--- src/rtl/progress_tracker.sv ---
// Multi-channel check progress tracker.
// Counts completed checks per channel against TOT_CHECK and reports the
// quantised percentage, milestone pulses, per-channel and global done flags,
// a saturating failure count, an overflow flag and a stall watchdog.
//
// Ports:
//   clk_i        clock
//   rst_i        synchronous active-high reset, highest priority
//   start_i      one-cycle pulse; clears all progress and enters RUN
//   chk_valid_i  per-channel check-completed strobe
//   chk_ok_i     per-channel pass(1)/fail(0), qualified by chk_valid_i
//   count_o      per-channel completed-check count, channel 0 in LSBs
//   pct_o        per-channel progress (7 bits each), floored to STEP_PCT
//   milestone_o  one-cycle pulse when a channel's pct_o changes
//   ch_done_o    channel reached TOT_CHECK (sticky)
//   all_done_o   all channels done (sticky until reset/start)
//   fail_cnt_o   total failed checks, saturating
//   overflow_o   sticky; a check arrived on a full channel or in DONE
//   stall_o      sticky; STALL_CYC consecutive idle cycles in RUN
//   busy_o       tracker is in RUN
module progress_tracker #(
    parameter int unsigned N_CH      = 4,
    parameter int unsigned TOT_CHECK = 1000,
    parameter int unsigned STEP_PCT  = 10,
    parameter int unsigned STALL_CYC = 4096,
    parameter int unsigned CNT_W     = $clog2(TOT_CHECK + 1),
    parameter bit          VERBOSE   = 1'b1
) (
    input  logic                    clk_i,
    input  logic                    rst_i,
    input  logic                    start_i,
    input  logic [N_CH-1:0]         chk_valid_i,
    input  logic [N_CH-1:0]         chk_ok_i,
    output logic [N_CH*CNT_W-1:0]   count_o,
    output logic [N_CH*7-1:0]       pct_o,
    output logic [N_CH-1:0]         milestone_o,
    output logic [N_CH-1:0]         ch_done_o,
    output logic                    all_done_o,
    output logic [31:0]             fail_cnt_o,
    output logic                    overflow_o,
    output logic                    stall_o,
    output logic                    busy_o
);

    localparam int unsigned PW     = CNT_W + 7;
    localparam int unsigned N_STEP = 100 / STEP_PCT;
    localparam int unsigned SW     = $clog2(STALL_CYC + 1);
    localparam logic [CNT_W-1:0] TOT       = CNT_W'(TOT_CHECK);
    localparam logic [SW-1:0]    STALL_MAX = SW'(STALL_CYC);

    typedef enum logic [1:0] {
        IDLE = 2'd0,
        RUN  = 2'd1,
        DONE = 2'd2
    } state_t;

    state_t             state_q;
    logic               busy_q;
    logic [CNT_W-1:0]   count_q [N_CH];
    logic [6:0]         pct_q   [N_CH];
    logic [N_CH-1:0]    milestone_q;
    logic [N_CH-1:0]    ch_done_q;
    logic               all_done_q;
    logic [31:0]        fail_cnt_q;
    logic               overflow_q;
    logic               stall_q;
    logic [SW-1:0]      idle_q;

    logic [N_CH-1:0]    full_c;
    logic [N_CH-1:0]    accept_c;
    logic [N_CH-1:0]    bad_c;
    logic               ovf_hit_c;
    logic [6:0]         pct_calc_c [N_CH];
    logic [31:0]        fail_inc_c;
    logic [32:0]        fail_sum_c;
    logic [31:0]        fail_next_c;
    logic [SW-1:0]      idle_next_c;

    // Largest STEP_PCT multiple whose threshold the count has met; 100 is
    // reserved for an exactly complete channel.
    function automatic logic [6:0] pct_of(input logic [CNT_W-1:0] cnt);
        logic [PW-1:0] scaled;
        logic [6:0]    p;
        scaled = PW'(cnt) * PW'(100);
        p      = 7'd0;
        for (int unsigned k = 1; k < N_STEP; k++) begin
            if (scaled >= PW'(k * STEP_PCT) * PW'(TOT_CHECK)) begin
                p = 7'(k * STEP_PCT);
            end
        end
        if (cnt == TOT) begin
            p = 7'd100;
        end
        return p;
    endfunction

    // Acceptance, overflow detection, pct and failure-count arithmetic.
    always_comb begin
        full_c     = '0;
        accept_c   = '0;
        bad_c      = '0;
        fail_inc_c = '0;
        for (int c = 0; c < int'(N_CH); c++) begin
            full_c[c]     = (count_q[c] == TOT);
            accept_c[c]   = (state_q == RUN) && chk_valid_i[c] && !full_c[c];
            bad_c[c]      = accept_c[c] && !chk_ok_i[c];
            fail_inc_c    = fail_inc_c + 32'(bad_c[c]);
            pct_calc_c[c] = pct_of(count_q[c]);
        end
        // A full channel counts as done here, which also covers the one
        // cycle before its ch_done flag registers.
        ovf_hit_c   = ((state_q == RUN)  && ((chk_valid_i & full_c) != '0)) ||
                      ((state_q == DONE) && (chk_valid_i != '0));
        fail_sum_c  = {1'b0, fail_cnt_q} + {1'b0, fail_inc_c};
        fail_next_c = fail_sum_c[32] ? '1 : fail_sum_c[31:0];
        idle_next_c = (idle_q == STALL_MAX) ? idle_q : idle_q + SW'(1);
    end

    // Control FSM and all tracked state.
    always_ff @(posedge clk_i) begin
        if (rst_i || start_i) begin
            state_q     <= rst_i ? IDLE : RUN;
            busy_q      <= !rst_i;
            for (int c = 0; c < int'(N_CH); c++) begin
                count_q[c] <= '0;
                pct_q[c]   <= '0;
            end
            milestone_q <= '0;
            ch_done_q   <= '0;
            all_done_q  <= 1'b0;
            fail_cnt_q  <= '0;
            overflow_q  <= 1'b0;
            stall_q     <= 1'b0;
            idle_q      <= '0;
        end else begin
            for (int c = 0; c < int'(N_CH); c++) begin
                pct_q[c]       <= pct_calc_c[c];
                milestone_q[c] <= (pct_calc_c[c] != pct_q[c]);
                if (pct_calc_c[c] == 7'd100) begin
                    ch_done_q[c] <= 1'b1;
                end
                if (accept_c[c]) begin
                    count_q[c] <= count_q[c] + CNT_W'(1);
                end
            end
            if (&ch_done_q) begin
                all_done_q <= 1'b1;
            end
            fail_cnt_q <= fail_next_c;
            if (ovf_hit_c) begin
                overflow_q <= 1'b1;
            end
            case (state_q)
                IDLE: begin
                    state_q <= IDLE;
                end
                RUN: begin
                    // Stall watchdog: consecutive cycles with no strobe at all.
                    if (chk_valid_i == '0) begin
                        idle_q <= idle_next_c;
                        if (idle_next_c == STALL_MAX) begin
                            stall_q <= 1'b1;
                        end
                    end else begin
                        idle_q <= '0;
                    end
                    if (&ch_done_q) begin
                        state_q <= DONE;
                        busy_q  <= 1'b0;
                    end
                end
                DONE: begin
                    state_q <= DONE;
                end
                default: begin
                    state_q <= IDLE;
                    busy_q  <= 1'b0;
                end
            endcase
        end
    end

    for (genvar g = 0; g < int'(N_CH); g++) begin : g_out
        assign count_o[g*CNT_W +: CNT_W] = count_q[g];
        assign pct_o[g*7 +: 7]           = pct_q[g];
    end

    assign milestone_o = milestone_q;
    assign ch_done_o   = ch_done_q;
    assign all_done_o  = all_done_q;
    assign fail_cnt_o  = fail_cnt_q;
    assign overflow_o  = overflow_q;
    assign stall_o     = stall_q;
    assign busy_o      = busy_q;

`ifndef SYNTHESIS
    // Progress messages for interactive runs.
    if (VERBOSE) begin : g_verbose
        always_ff @(posedge clk_i) begin
            if (!rst_i && !start_i) begin
                for (int c = 0; c < int'(N_CH); c++) begin
                    if (pct_calc_c[c] != pct_q[c]) begin
                        $display("ch%0d: %0d%% completed...", c, pct_calc_c[c]);
                    end
                end
                if ((&ch_done_q) && !all_done_q) begin
                    $display("ALL DONE");
                end
            end
        end
    end
`endif

endmodule

--- config.mk ---
export PLATFORM = ihp-sg13g2
export DESIGN_NAME = progress_tracker
export DESIGN_NICKNAME = d
export VERILOG_FILES = /design/src/rtl/progress_tracker.sv
export SDC_FILE = /design/constraint.sdc
export NUM_CORES = 1
export LEC_CHECK = 0
export BUFFER_PORTS_ARGS = -buffer_cell sg13g2_buf_1
export CAP_MARGIN = 15
export CELL_PAD_IN_SITES_DETAIL_PLACEMENT = 1
export CELL_PAD_IN_SITES_GLOBAL_PLACEMENT = 1
export CORE_MARGIN = 22
export CORE_UTILIZATION = 25
export CTS_CLUSTER_DIAMETER = 100
export DETAILED_ROUTE_END_ITERATION = 8
export HOLD_SLACK_MARGIN = 0.02
export PLACE_DENSITY_LB_ADDON = 0.1
export SETUP_SLACK_MARGIN = 0.4
export SYNTH_ARGS = -nofsm -noshare
export SYNTH_HDL_FRONTEND = slang
export SYNTH_SLANG_ARGS = --single-unit
--- constraint.sdc ---
create_clock -name clk_i -period 3.8 [get_ports clk_i]
set_clock_uncertainty 0.2 [all_clocks]
set_input_delay 0.19 -clock clk_i [delete_from_list [all_inputs] [get_ports clk_i]]
set_output_delay 0.19 -clock clk_i [all_outputs]
set_load 0.1 [all_outputs]
==> results of run 1 <==
==> power by group through the flow <==
stage | combinational [W] | sequential (W) | clock, W
2_1_floorplan | 0.0000730 | 0.00178 | 0
3_3_place_gp | 0.000105 | 0.00178 | 0
3_5_place_dp | 0.000105 | 0.00178 | 0
4_1_cts | 0.000109 | 0.00176 | 0.00255
5_1_grt | 0.000124 | 0.00176 | 0.00262
6_report | 0.000110 | 0.00176 | 0.00251
==> flip-flops by register name (all words and copies together) (netlist names) <==
signal / count
all_done_o: 1
busy_o: 1
ch_done_o: 4
count_q: 40
fail_cnt_o: 32
idle_q: 13
milestone_o: 4
overflow_o: 1
pct_q: 24
stall_o: 1
state_q: 2
==> routing by layer <==
| layer | wire length [um] | GRT usage (%) | vias to the layer above | share of wire, % |
|---|---|---|---|---|
| Metal4 | 469 | 0.0258 | 0 | 0.68 |
| Metal2 | 36300 | 15.9 | 6701 | 53 |
| Metal5 | 0 | 0 | - | 0 |
| Metal3 | 32100 | 11.5 | 65 | 47 |
| Metal1 | - | - | 7694 | - |
==> logic make-up after synthesis <==
family          count (synthesis)
mux                            32
xor+xnor                      170
other cells                     2
buf+inv                       350
simple gates                  894
flops                         123
compound gates                532
==> layout by cell type (no fill, tap or decap), drive strengths merged, types with 69 or more instances in the layout <==
| cell | count |
|---|---|
| xnor2 | 125 |
| nor3 | 71 |
| buf | 404 |
| nand2 | 144 |
| o21ai | 189 |
| a21oi | 175 |
| tiehi | 123 |
| nor2 | 230 |
| nand3 | 69 |
| dfrbpq | 123 |
| inv | 84 |
==> layout make-up <==
type / instances / area, um2
Clock buffer: 49 / 2220
Clock inverter: 5 / 27.2
Fill cell: 7738 / 71900
Inverter: 79 / 434
Multi-Input combinational cell: 1628 / 16700
Sequential cell: 123 / 6030
Tie cell: 127 / 922
Timing Repair Buffer: 361 / 2770
==> repair_timing <==
action                                 CTS  global route
pin swaps                                3            35
gates resized for setup                  0            38
setup buffers                            4            62
hold buffers                             6             0
endpoints found under the hold margin    5             0
setup endpoints to repair               27            37
==> per-stage QoR <==
step,hold slack [ns],util [%],instances
final,0.0506,28.8,2372
after global routing,0.0328,28.8,2372
after CTS,0.0207,28.2,2310
after detailed placement,0.0785,25.8,2246
after global placement,0.0852,25.8,2246
after floorplan,0.0459,-,2228
==> final timing paths <==
kind	startpoint	end	slack, ns	cells after the start
setup / recovery	chk_valid_i[1]	fail_cnt_o[23]	0.67	18
hold / removal	chk_valid_i[0]	count_q[0][1]	0.05	4
setup reg to reg	count_q[0][4]	milestone_o[0]	0.67	16
hold reg to reg	stall_o	stall_o	0.08	2
==> worst min-delay path, stage by stage <==
cell     delay (ns)
buf_1          0.11
nand3_1        0.10
xnor2_1        0.08
nor2_1         0.03
==> results.json, run 1 <==
{
  "outcome": "finished, violations left",
  "failed_checks": "max-fanout violations",
  "cts_made_buffers": 49,
  "synth_comb_area_leader": "simple AND/OR/NAND/NOR gates",
  "drv_slew": 0,
  "synth_cell_types": 39,
  "crit_arrival_ns": 3.11,
  "vdd_ir_drop_max_v": 0.00342,
  "n_tap_cell": 0,
  "p_sw_w": 0.000729,
  "rsz0062_at_grt": "no",
  "crit_fanout": 7,
  "grt_max_degree": 17,
  "dr.first_iter.drc_count": 485,
  "cts_tree": "built",
  "fanout_violations": 1,
  "synth_area_leaders": "dfrbpq_1 24%, xnor2_1 7.2%, o21ai_1 6.8%",
  "clock_power_share_pct": 57.3,
  "yosysMostFrequentCell": "nor2_1",
  "synth_top_cell_area_share_pct": 23.8,
  "num_io_pins": 123,
  "initial_core_util_pct": 25.1,
  "ys_warn_count": 1,
  "internal_power_w": 0.00366,
  "diodes": 0,
  "grt_overflow_total": 0,
  "crit_family": "simple AND/OR/NAND/NOR gates",
  "fin_area_um2": 29100,
  "drc_errors": 0,
  "cts-htree-levels": 5,
  "first_pass_iters": 5,
  "vias": 14500,
  "synthCells": 2103,
  "grtUsageTotal_pct": 6.74,
  "comb_power_share_pct": 2.5,
  "clkLatencyLatePin_ns": 0.30,
  "dpl.hpwl_mm": 56.1,
  "gp_congestion": 0.505,
  "swShare_pct": 16.6,
  "max_freq_mhz": 319,
  "cap_viol_max_count": 0,
  "synth.top_cells.by_count": "229 x nor2_1, 193 x buf_1, 189 x o21ai_1",
  "path_buf_inv": 4,
  "start_kind": "input port",
  "synth_xor_area_share_pct": 9.73,
  "synth-compound-area-share_pct": 21.9,
  "die_h_um": 363,
  "drive_above_1_share_pct": 5.61,
  "post_dp_cell_area_um2": 26100,
  "slowest_stage": "dlygate4sd3_1",
  "die_width_um": 363,
  "total_power_w": 0.00439,
  "cp_slowest_stage_delay_ns": 0.38,
  "sequentialPowerShare_pct": 40.2,
  "ys_ff_latch": 123,
  "tns_ns": 0,
  "synth_flop_cell": "dfrbpq_1",
  "p_leak_nw": 4400,
  "synth_seq_area_share_pct": 23.8,
  "avgRoutedWirePerCell_um": 29.0,
  "finalCritPeriodShare_pct": 82.5,
  "p_per_area_nw_per_um2": 151,
  "cts-root-buf": "buf_16",
  "tightestPinTransition_ns": 0.856,
  "worstPathCellList": "dlygate4sd3_1 > buf_1 > nand3b_1 > or2_1 > a21o_1 > nand2_1 > or3_1 > a221oi_1 > nor4_2 > nand4_1 > nor2_2 > nand3_1 > buf_1 > nor2_2 > buf_1 > nand3_1 > xor2_1 > a21oi_2",
  "grt_pass1_vias": 15400,
  "synthMuxAreaShare_pct": 2.29,
  "fin_ws_ns": 0.666,
  "required_ns": 3.78,
  "layout.nets": 2380,
  "via_per_inst": 6.10,
  "portBuffers": 118,
  "antenna_found_initial": 0,
  "rows": 84,
  "die_area_um2": 131000,
  "ant_nets": 0,
  "syn_to_final_growth_pct": 14.8,
  "dpl_worst_slack_ns": 0.250,
  "cts.sinks": 123,
  "grt_pass1_wl_mm": 105,
  "crit_type": "in -> reg",
  "finalHoldViolations": 0,
  "yosysTopAreaCell": "dfrbpq_1",
  "clk_pin_slew_ns": 0.02,
  "cts_buffer_depth": 3,
  "cp-end-kind": "flop",
  "setup_viol": 0,
  "hold_path_class": "in -> reg",
  "crit_top_cell": "buf_1",
  "yosys.area_share.simple_pct": 31.5,
  "postSynthAreaPerCell_um2": 12.1,
  "min_period_ns": 3.13,
  "syn_area_um2": 25400,
  "max-slew-margin-rel_pct": 65.9,
  "routed_wl_mm": 68.8,
  "fp.coreArea_um2": 101000
}
Power figures use the tool's default switching activity.
==> inputs of run 2 (changes only) <==
- ABC_AREA: default -> 1
- clock period: 3.8 -> 2.7 ns (I/O delays scaled with it)
==> results.json, run 2 <==
{
  "cts_tree": "built",
  "ys_ff_latch": 123,
  "synth_flop_cell": "dfrbpq_1",
  "max_freq_mhz": 345,
  "r2r-end": "count_q[2][1]",
  "p_sw_w": 0.00105,
  "clock_power_share_pct": 57.4,
  "synthCells": 1748,
  "final_core_util_pct": 36.1,
  "die_width_um": 329,
  "portBuffers": 118,
  "hold_path_class": "in -> reg",
  "regMostFlops": "count_q",
  "comb_power_share_pct": 2.5,
  "die_area_um2": 108000,
  "cts.sinks": 123,
  "rsz0062_at_grt": "yes",
  "num_io_pins": 123,
  "via_per_inst": 5.01,
  "fp.coreArea_um2": 80800,
  "internal_power_w": 0.00516,
  "cts_buffer_depth": 3,
  "path_buf_inv": 30,
  "r2r_slack_ns": -0.20,
  "failed_checks": "max-fanout violations, negative setup slack",
  "layout_commonest_cell": "buf_1",
  "tightestPinTransition_ns": 0.484,
  "fin_ws_ns": -0.203,
  "largest_register_ffs": 40,
  "grt_pass1_vias": 13500,
  "avgRoutedWirePerCell_um": 22.7,
  "syn_to_final_growth_pct": 43.6,
  "die_h_um": 329,
  "yosysTopAreaCell": "dfrbpq_1",
  "synth_top_cell_area_share_pct": 29.6,
  "initial_core_util_pct": 25.2,
  "crit_type": "reg -> reg",
  "drive_above_1_share_pct": 25.2,
  "setup_viol": 27,
  "crit_fanout": 4,
  "drv_slew": 0,
  "clk_pin_slew_ns": 0.02,
  "sequentialPowerShare_pct": 40.1,
  "routed_wl_mm": 57.0,
  "synth.top_cells.by_count": "492 x nand2_1, 184 x inv_1, 173 x nor2_1",
  "finalHoldViolations": 0,
  "grt_overflow_total": 0,
  "grtUsageTotal_pct": 6.89,
  "rows": 75,
  "diodes": 0,
  "crit_family": "buffers and inverters",
  "finalCritPeriodShare_pct": 108,
  "antenna_found_initial": 0,
  "p_leak_nw": 3140,
  "min_period_ns": 2.90,
  "max-slew-margin-rel_pct": 80.7,
  "grt_max_degree": 17,
  "cts_made_buffers": 49,
  "cp_slowest_stage_delay_ns": 0.21,
  "yosysMostFrequentCell": "nand2_1",
  "synth_area_leaders": "dfrbpq_1 30%, nand2_1 18%, xnor2_1 6.7%",
  "syn_area_um2": 20300,
  "required_ns": 2.66,
  "p_per_area_nw_per_um2": 213,
  "min_to": "pct_q[0][5]",
  "vias": 12600,
  "crit_arrival_ns": 2.86,
  "drc_errors": 0,
  "dpl.hpwl_mm": 44.5,
  "grt_pass1_wl_mm": 88.0,
  "layout.nets": 2518,
  "fanout_violations": 1,
  "reg2reg_depth": 33,
  "outcome": "finished, violations left",
  "start_kind": "flop",
  "fillerInstances": 6270,
  "synth_seq_area_share_pct": 29.6,
  "postSynthAreaPerCell_um2": 11.6,
  "ant_nets": 0,
  "ys_warn_count": 1,
  "cp-end-kind": "flop",
  "cts-root-buf": "buf_16",
  "vdd_ir_drop_max_v": 0.00872,
  "total_power_w": 0.00621,
  "swShare_pct": 16.8,
  "n_tap_cell": 0,
  "gp_congestion": 0.496,
  "crit_top_cell": "buf_1",
  "timing.rr.start": "count_q[2][1]",
  "cts-htree-levels": 5,
  "dr.first_iter.drc_count": 413,
  "cap_viol_max_count": 0,
  "slowest_stage": "dfrbpq_2",
  "clkLatencyLatePin_ns": 0.30,
  "first_pass_iters": 7,
  "holdPathStages": 4,
  "mostFrequentLayoutCells": "570 x buf_1, 272 x nand2_1, 253 x nand2_2",
  "hp-start": "rst_i",
  "synth_cell_types": 36
}
## run 2: worst max path at each step
stage / slack, ns / start / depth (start not counted) / endpoint
global route: -0.40 / count_q[2][1] / 33 / count_q[2][1]
floorplan: -0.22 / count_q[0][8] / 28 / fail_cnt_o[14]
global placement: 0.04 / count_q[0][5] / 25 / milestone_o[0]
detailed placement: -0.1 / count_q[2][1] / 24 / fail_cnt_o[2]
finish: -0.20 / count_q[2][1] / 33 / count_q[2][1]
CTS: -0.05 / count_q[2][1] / 24 / fail_cnt_o[1]
## run 2: kinds of logic after synthesis
group / Yosys count / share of synthesized area [%]
compound gates: 237 / 11.3
simple gates: 973 / 38.7
buf+inv: 287 / 11.3
xor+xnor: 126 / 8.99
other cells: 2 / 0.0714
flops: 123 / 29.6
## run 2: routing by layer
metal,part of all wire [%],GRT usage [%],up-vias,wire length (um)
Metal1,-,-,7008,-
Metal5,0,0,-,0
Metal2,56,17.0,5464,31800
Metal4,1.2,0,0,697
Metal3,43,11.2,107,24500
## run 2: layout make-up
cell class | count | area [um2] | area share, %
Tie cell | 127 | 922 | 3.16
Clock inverter | 5 | 27.2 | 0.0932
Timing Repair Buffer | 663 | 5310 | 18.2
Clock buffer | 52 | 2240 | 7.68
Multi-Input combinational cell | 1336 | 13400 | 45.7
Sequential cell | 123 | 6090 | 20.9
Inverter | 207 | 1250 | 4.28
## run 2: per-stage QoR
stage	instance area, um2	TNS, ns	hold WS [ns]	worst slack [ns]	instances
2_1_floorplan	21700	-5.58	0.0590	-0.222	1873
3_3_place_gp	23900	0	0.0864	0.0368	2238
3_5_place_dp	23900	-1.96	0.0945	-0.0951	2238
4_1_cts	28000	-0.288	0.0263	-0.0474	2432
5_1_grt	29200	-8.08	0.0747	-0.398	2513
6_report	29200	-0.679	0.0339	-0.203	2513
## run 2: repair_timing
item	4_1_cts	5_1_grt
gates resized for setup	200	160
setup buffers	134	81
setup endpoints to repair	54	63
hold buffers	3	0
endpoints found under the hold margin	3	0
pin swaps	118	128
## run 2: worst register-to-register path: cells and delay by family, from the launching register on
| family | cells | stage delay (ns) |
|---|---|---|
| xor gates and xnor gates | 1 | 0.12 |
| DFF | 1 | 0.21 |
| buffers and inverters | 30 | 2.15 |
| and+or+nand+nor | 1 | 0.05 |
| AOI/OAI and AO/OA | 1 | 0.04 |
## run 2: power groups by stage
stage                     Clock [W]  Combinational, W  Sequential, W
final                       0.00357          0.000155        0.00249
after global routing        0.00374          0.000174        0.00249
after CTS                   0.00364          0.000149        0.00249
after detailed placement          0          0.000137        0.00251
after global placement            0          0.000137        0.00251
after floorplan                   0         0.0000882        0.00252
==> inputs of run 3 (changes only) <==
- ABC_AREA: 1 -> 0
- TNS_END_PERCENT: default -> 10
==> results.json, run 3 (same netlist as run 1, synthesis figures left out) <==
{
  "outcome": "finished, violations left",
  "failed_checks": "max-fanout violations, negative setup slack",
  "cp-end-kind": "flop",
  "drive_above_1_share_pct": 12.3,
  "diodes": 0,
  "regMostFlops": "count_q",
  "drc_errors": 0,
  "cts_tree": "built",
  "grt_max_degree": 17,
  "clkLatencyLatePin_ns": 0.31,
  "n_tap_cell": 0,
  "final-instance-count-excl-fill": 2945,
  "gp_congestion": 0.516,
  "ant_nets": 0,
  "grt_pass1_vias": 17500,
  "syn_to_final_growth_pct": 36.6,
  "cts_made_buffers": 49,
  "vdd_ir_drop_max_v": 0.0105,
  "cap_viol_max_count": 0,
  "finalHoldViolations": 0,
  "rows": 84,
  "layout.nets": 2946,
  "tightestPinTransition_ns": 0.505,
  "fanout_violations": 1,
  "crit_arrival_ns": 2.81,
  "portBuffers": 118,
  "max-slew-margin-rel_pct": 79.9,
  "grt_pass1_wl_mm": 120,
  "grt_overflow_total": 0,
  "largest_register_ffs": 40,
  "fin_ws_ns": -0.133,
  "crit_fanout": 7,
  "antenna_found_initial": 0,
  "hold_path_class": "in -> reg",
  "dpl.hpwl_mm": 62.6,
  "avgRoutedWirePerCell_um": 26.3,
  "crit_type": "reg -> reg",
  "via_per_inst": 5.59,
  "clk_pin_slew_ns": 0.02,
  "die_width_um": 363,
  "regArea_um2": 6090,
  "routed_wl_mm": 77.5,
  "cts-htree-levels": 5,
  "drv_slew": 0,
  "min_period_ns": 2.83,
  "cts.sinks": 123,
  "max_freq_mhz": 353,
  "cts-root-buf": "buf_16",
  "fillerInstances": 7800,
  "cts_buffer_depth": 3,
  "worst_hold_slack_ns": 0.0696,
  "dpl_worst_slack_ns": -0.309,
  "grtUsageTotal_pct": 7.66,
  "die_h_um": 363,
  "required_ns": 2.68,
  "multiInputGateArea_um2": 17100,
  "initial_core_util_pct": 25.1,
  "num_io_pins": 123,
  "vias": 16500,
  "layout_commonest_cell": "buf_1",
  "p_per_area_nw_per_um2": 181,
  "dp_cells": 2743,
  "mostFrequentLayoutCells": "778 x buf_1, 222 x nor2_1, 189 x o21ai_1",
  "finalCritPeriodShare_pct": 105,
  "rsz0062_at_grt": "yes",
  "first_pass_iters": 4,
  "die_area_um2": 131000,
  "dr.first_iter.drc_count": 668,
  "start_kind": "flop",
  "total_power_w": 0.00627,
  "p_leak_nw": 4040,
  "fp.coreArea_um2": 101000,
  "setup_viol": 32
}
run 3: cell types whose count changed in the layout (fill, tap and decap cells not counted), moves of 35 or more:
| cell | change |
|---|---|
| nand2_2 | -241 |
| buf_1 | +208 |
| nand2_1 | -140 |
| nor2_1 | +111 |
| o21ai_1 | +102 |
| inv_1 | -91 |
| nor2_2 | -63 |
| a221oi_1 | +57 |
| and2_1 | +55 |
| a22oi_1 | +52 |
| a21o_1 | +44 |
| or2_1 | +43 |
| a21oi_1 | +39 |
| nand3_1 | -35 |
run 3: what timing repair did:
item / CTS / global route
endpoints found under the setup margin: 59 / 67
endpoints found under the hold margin: 5 / 0
pin swaps: 115 / 78
resized for setup: 109 / 56
hold buffers: 6 / 0
setup buffers: 103 / 32
run 3: final timing paths:
check	from	to	slack [ns]	depth (start not counted)
hold / removal	chk_valid_i[2]	count_q[2][1]	0.07	4
setup reg to reg	count_q[1][2]	pct_q[1][4]	-0.13	22
setup / recovery	count_q[1][2]	pct_q[1][4]	-0.13	22
hold reg to reg	all_done_o	all_done_o	0.10	2
run 3: stage by stage:
step,utilization [%],setup TNS [ns],area (um2)
floorplan,-,-5.33,26400
global placement,30.0,-4.01,30300
detailed placement,30.0,-9.30,30300
CTS,33.7,-0.154,34100
global route,34.3,-11.50,34700
finish,34.3,-2.10,34700
run 3: critical path: stages (launching register included):
cell	delay [ns]
dfrbpq_2	0.22
buf_8	0.09
nand2b_1	0.07
mux2_1	0.14
xnor2_1	0.15
buf_1	0.11
buf_1	0.07
buf_1	0.06
or2_1	0.08
o21ai_1	0.09
a221oi_1	0.23
buf_8	0.15
xor2_1	0.16
nand4_1	0.16
o21ai_1	0.12
o21ai_1	0.14
buf_1	0.10
buf_1	0.07
buf_1	0.07
buf_1	0.07
buf_1	0.06
buf_2	0.07
a21oi_2	0.05
run 3: power by group:
part / total (W) / switching [W] / internal (W)
Combinational: 0.000187 / 0.000131 / 0.0000558
Clock: 0.00360 / 0.000934 / 0.00266
Sequential: 0.00249 / 0.00000446 / 0.00248
run 3: layout make-up:
type	count	area share, %
Clock buffer	56	6.56
Clock inverter	5	0.0785
Inverter	79	1.29
Multi-Input combinational cell	1628	49.3
Sequential cell	123	17.6
Tie cell	127	2.66
Timing Repair Buffer	927	22.6
run 3: routing by layer:
metal / share of wire [%] / wire length (um) / GRT usage [%]
Metal2: 54 / 42100 / 18.9
Metal3: 44 / 34200 / 12.3
Metal4: 1.6 / 1220 / 0.0290
Metal5: 0 / 0 / 0
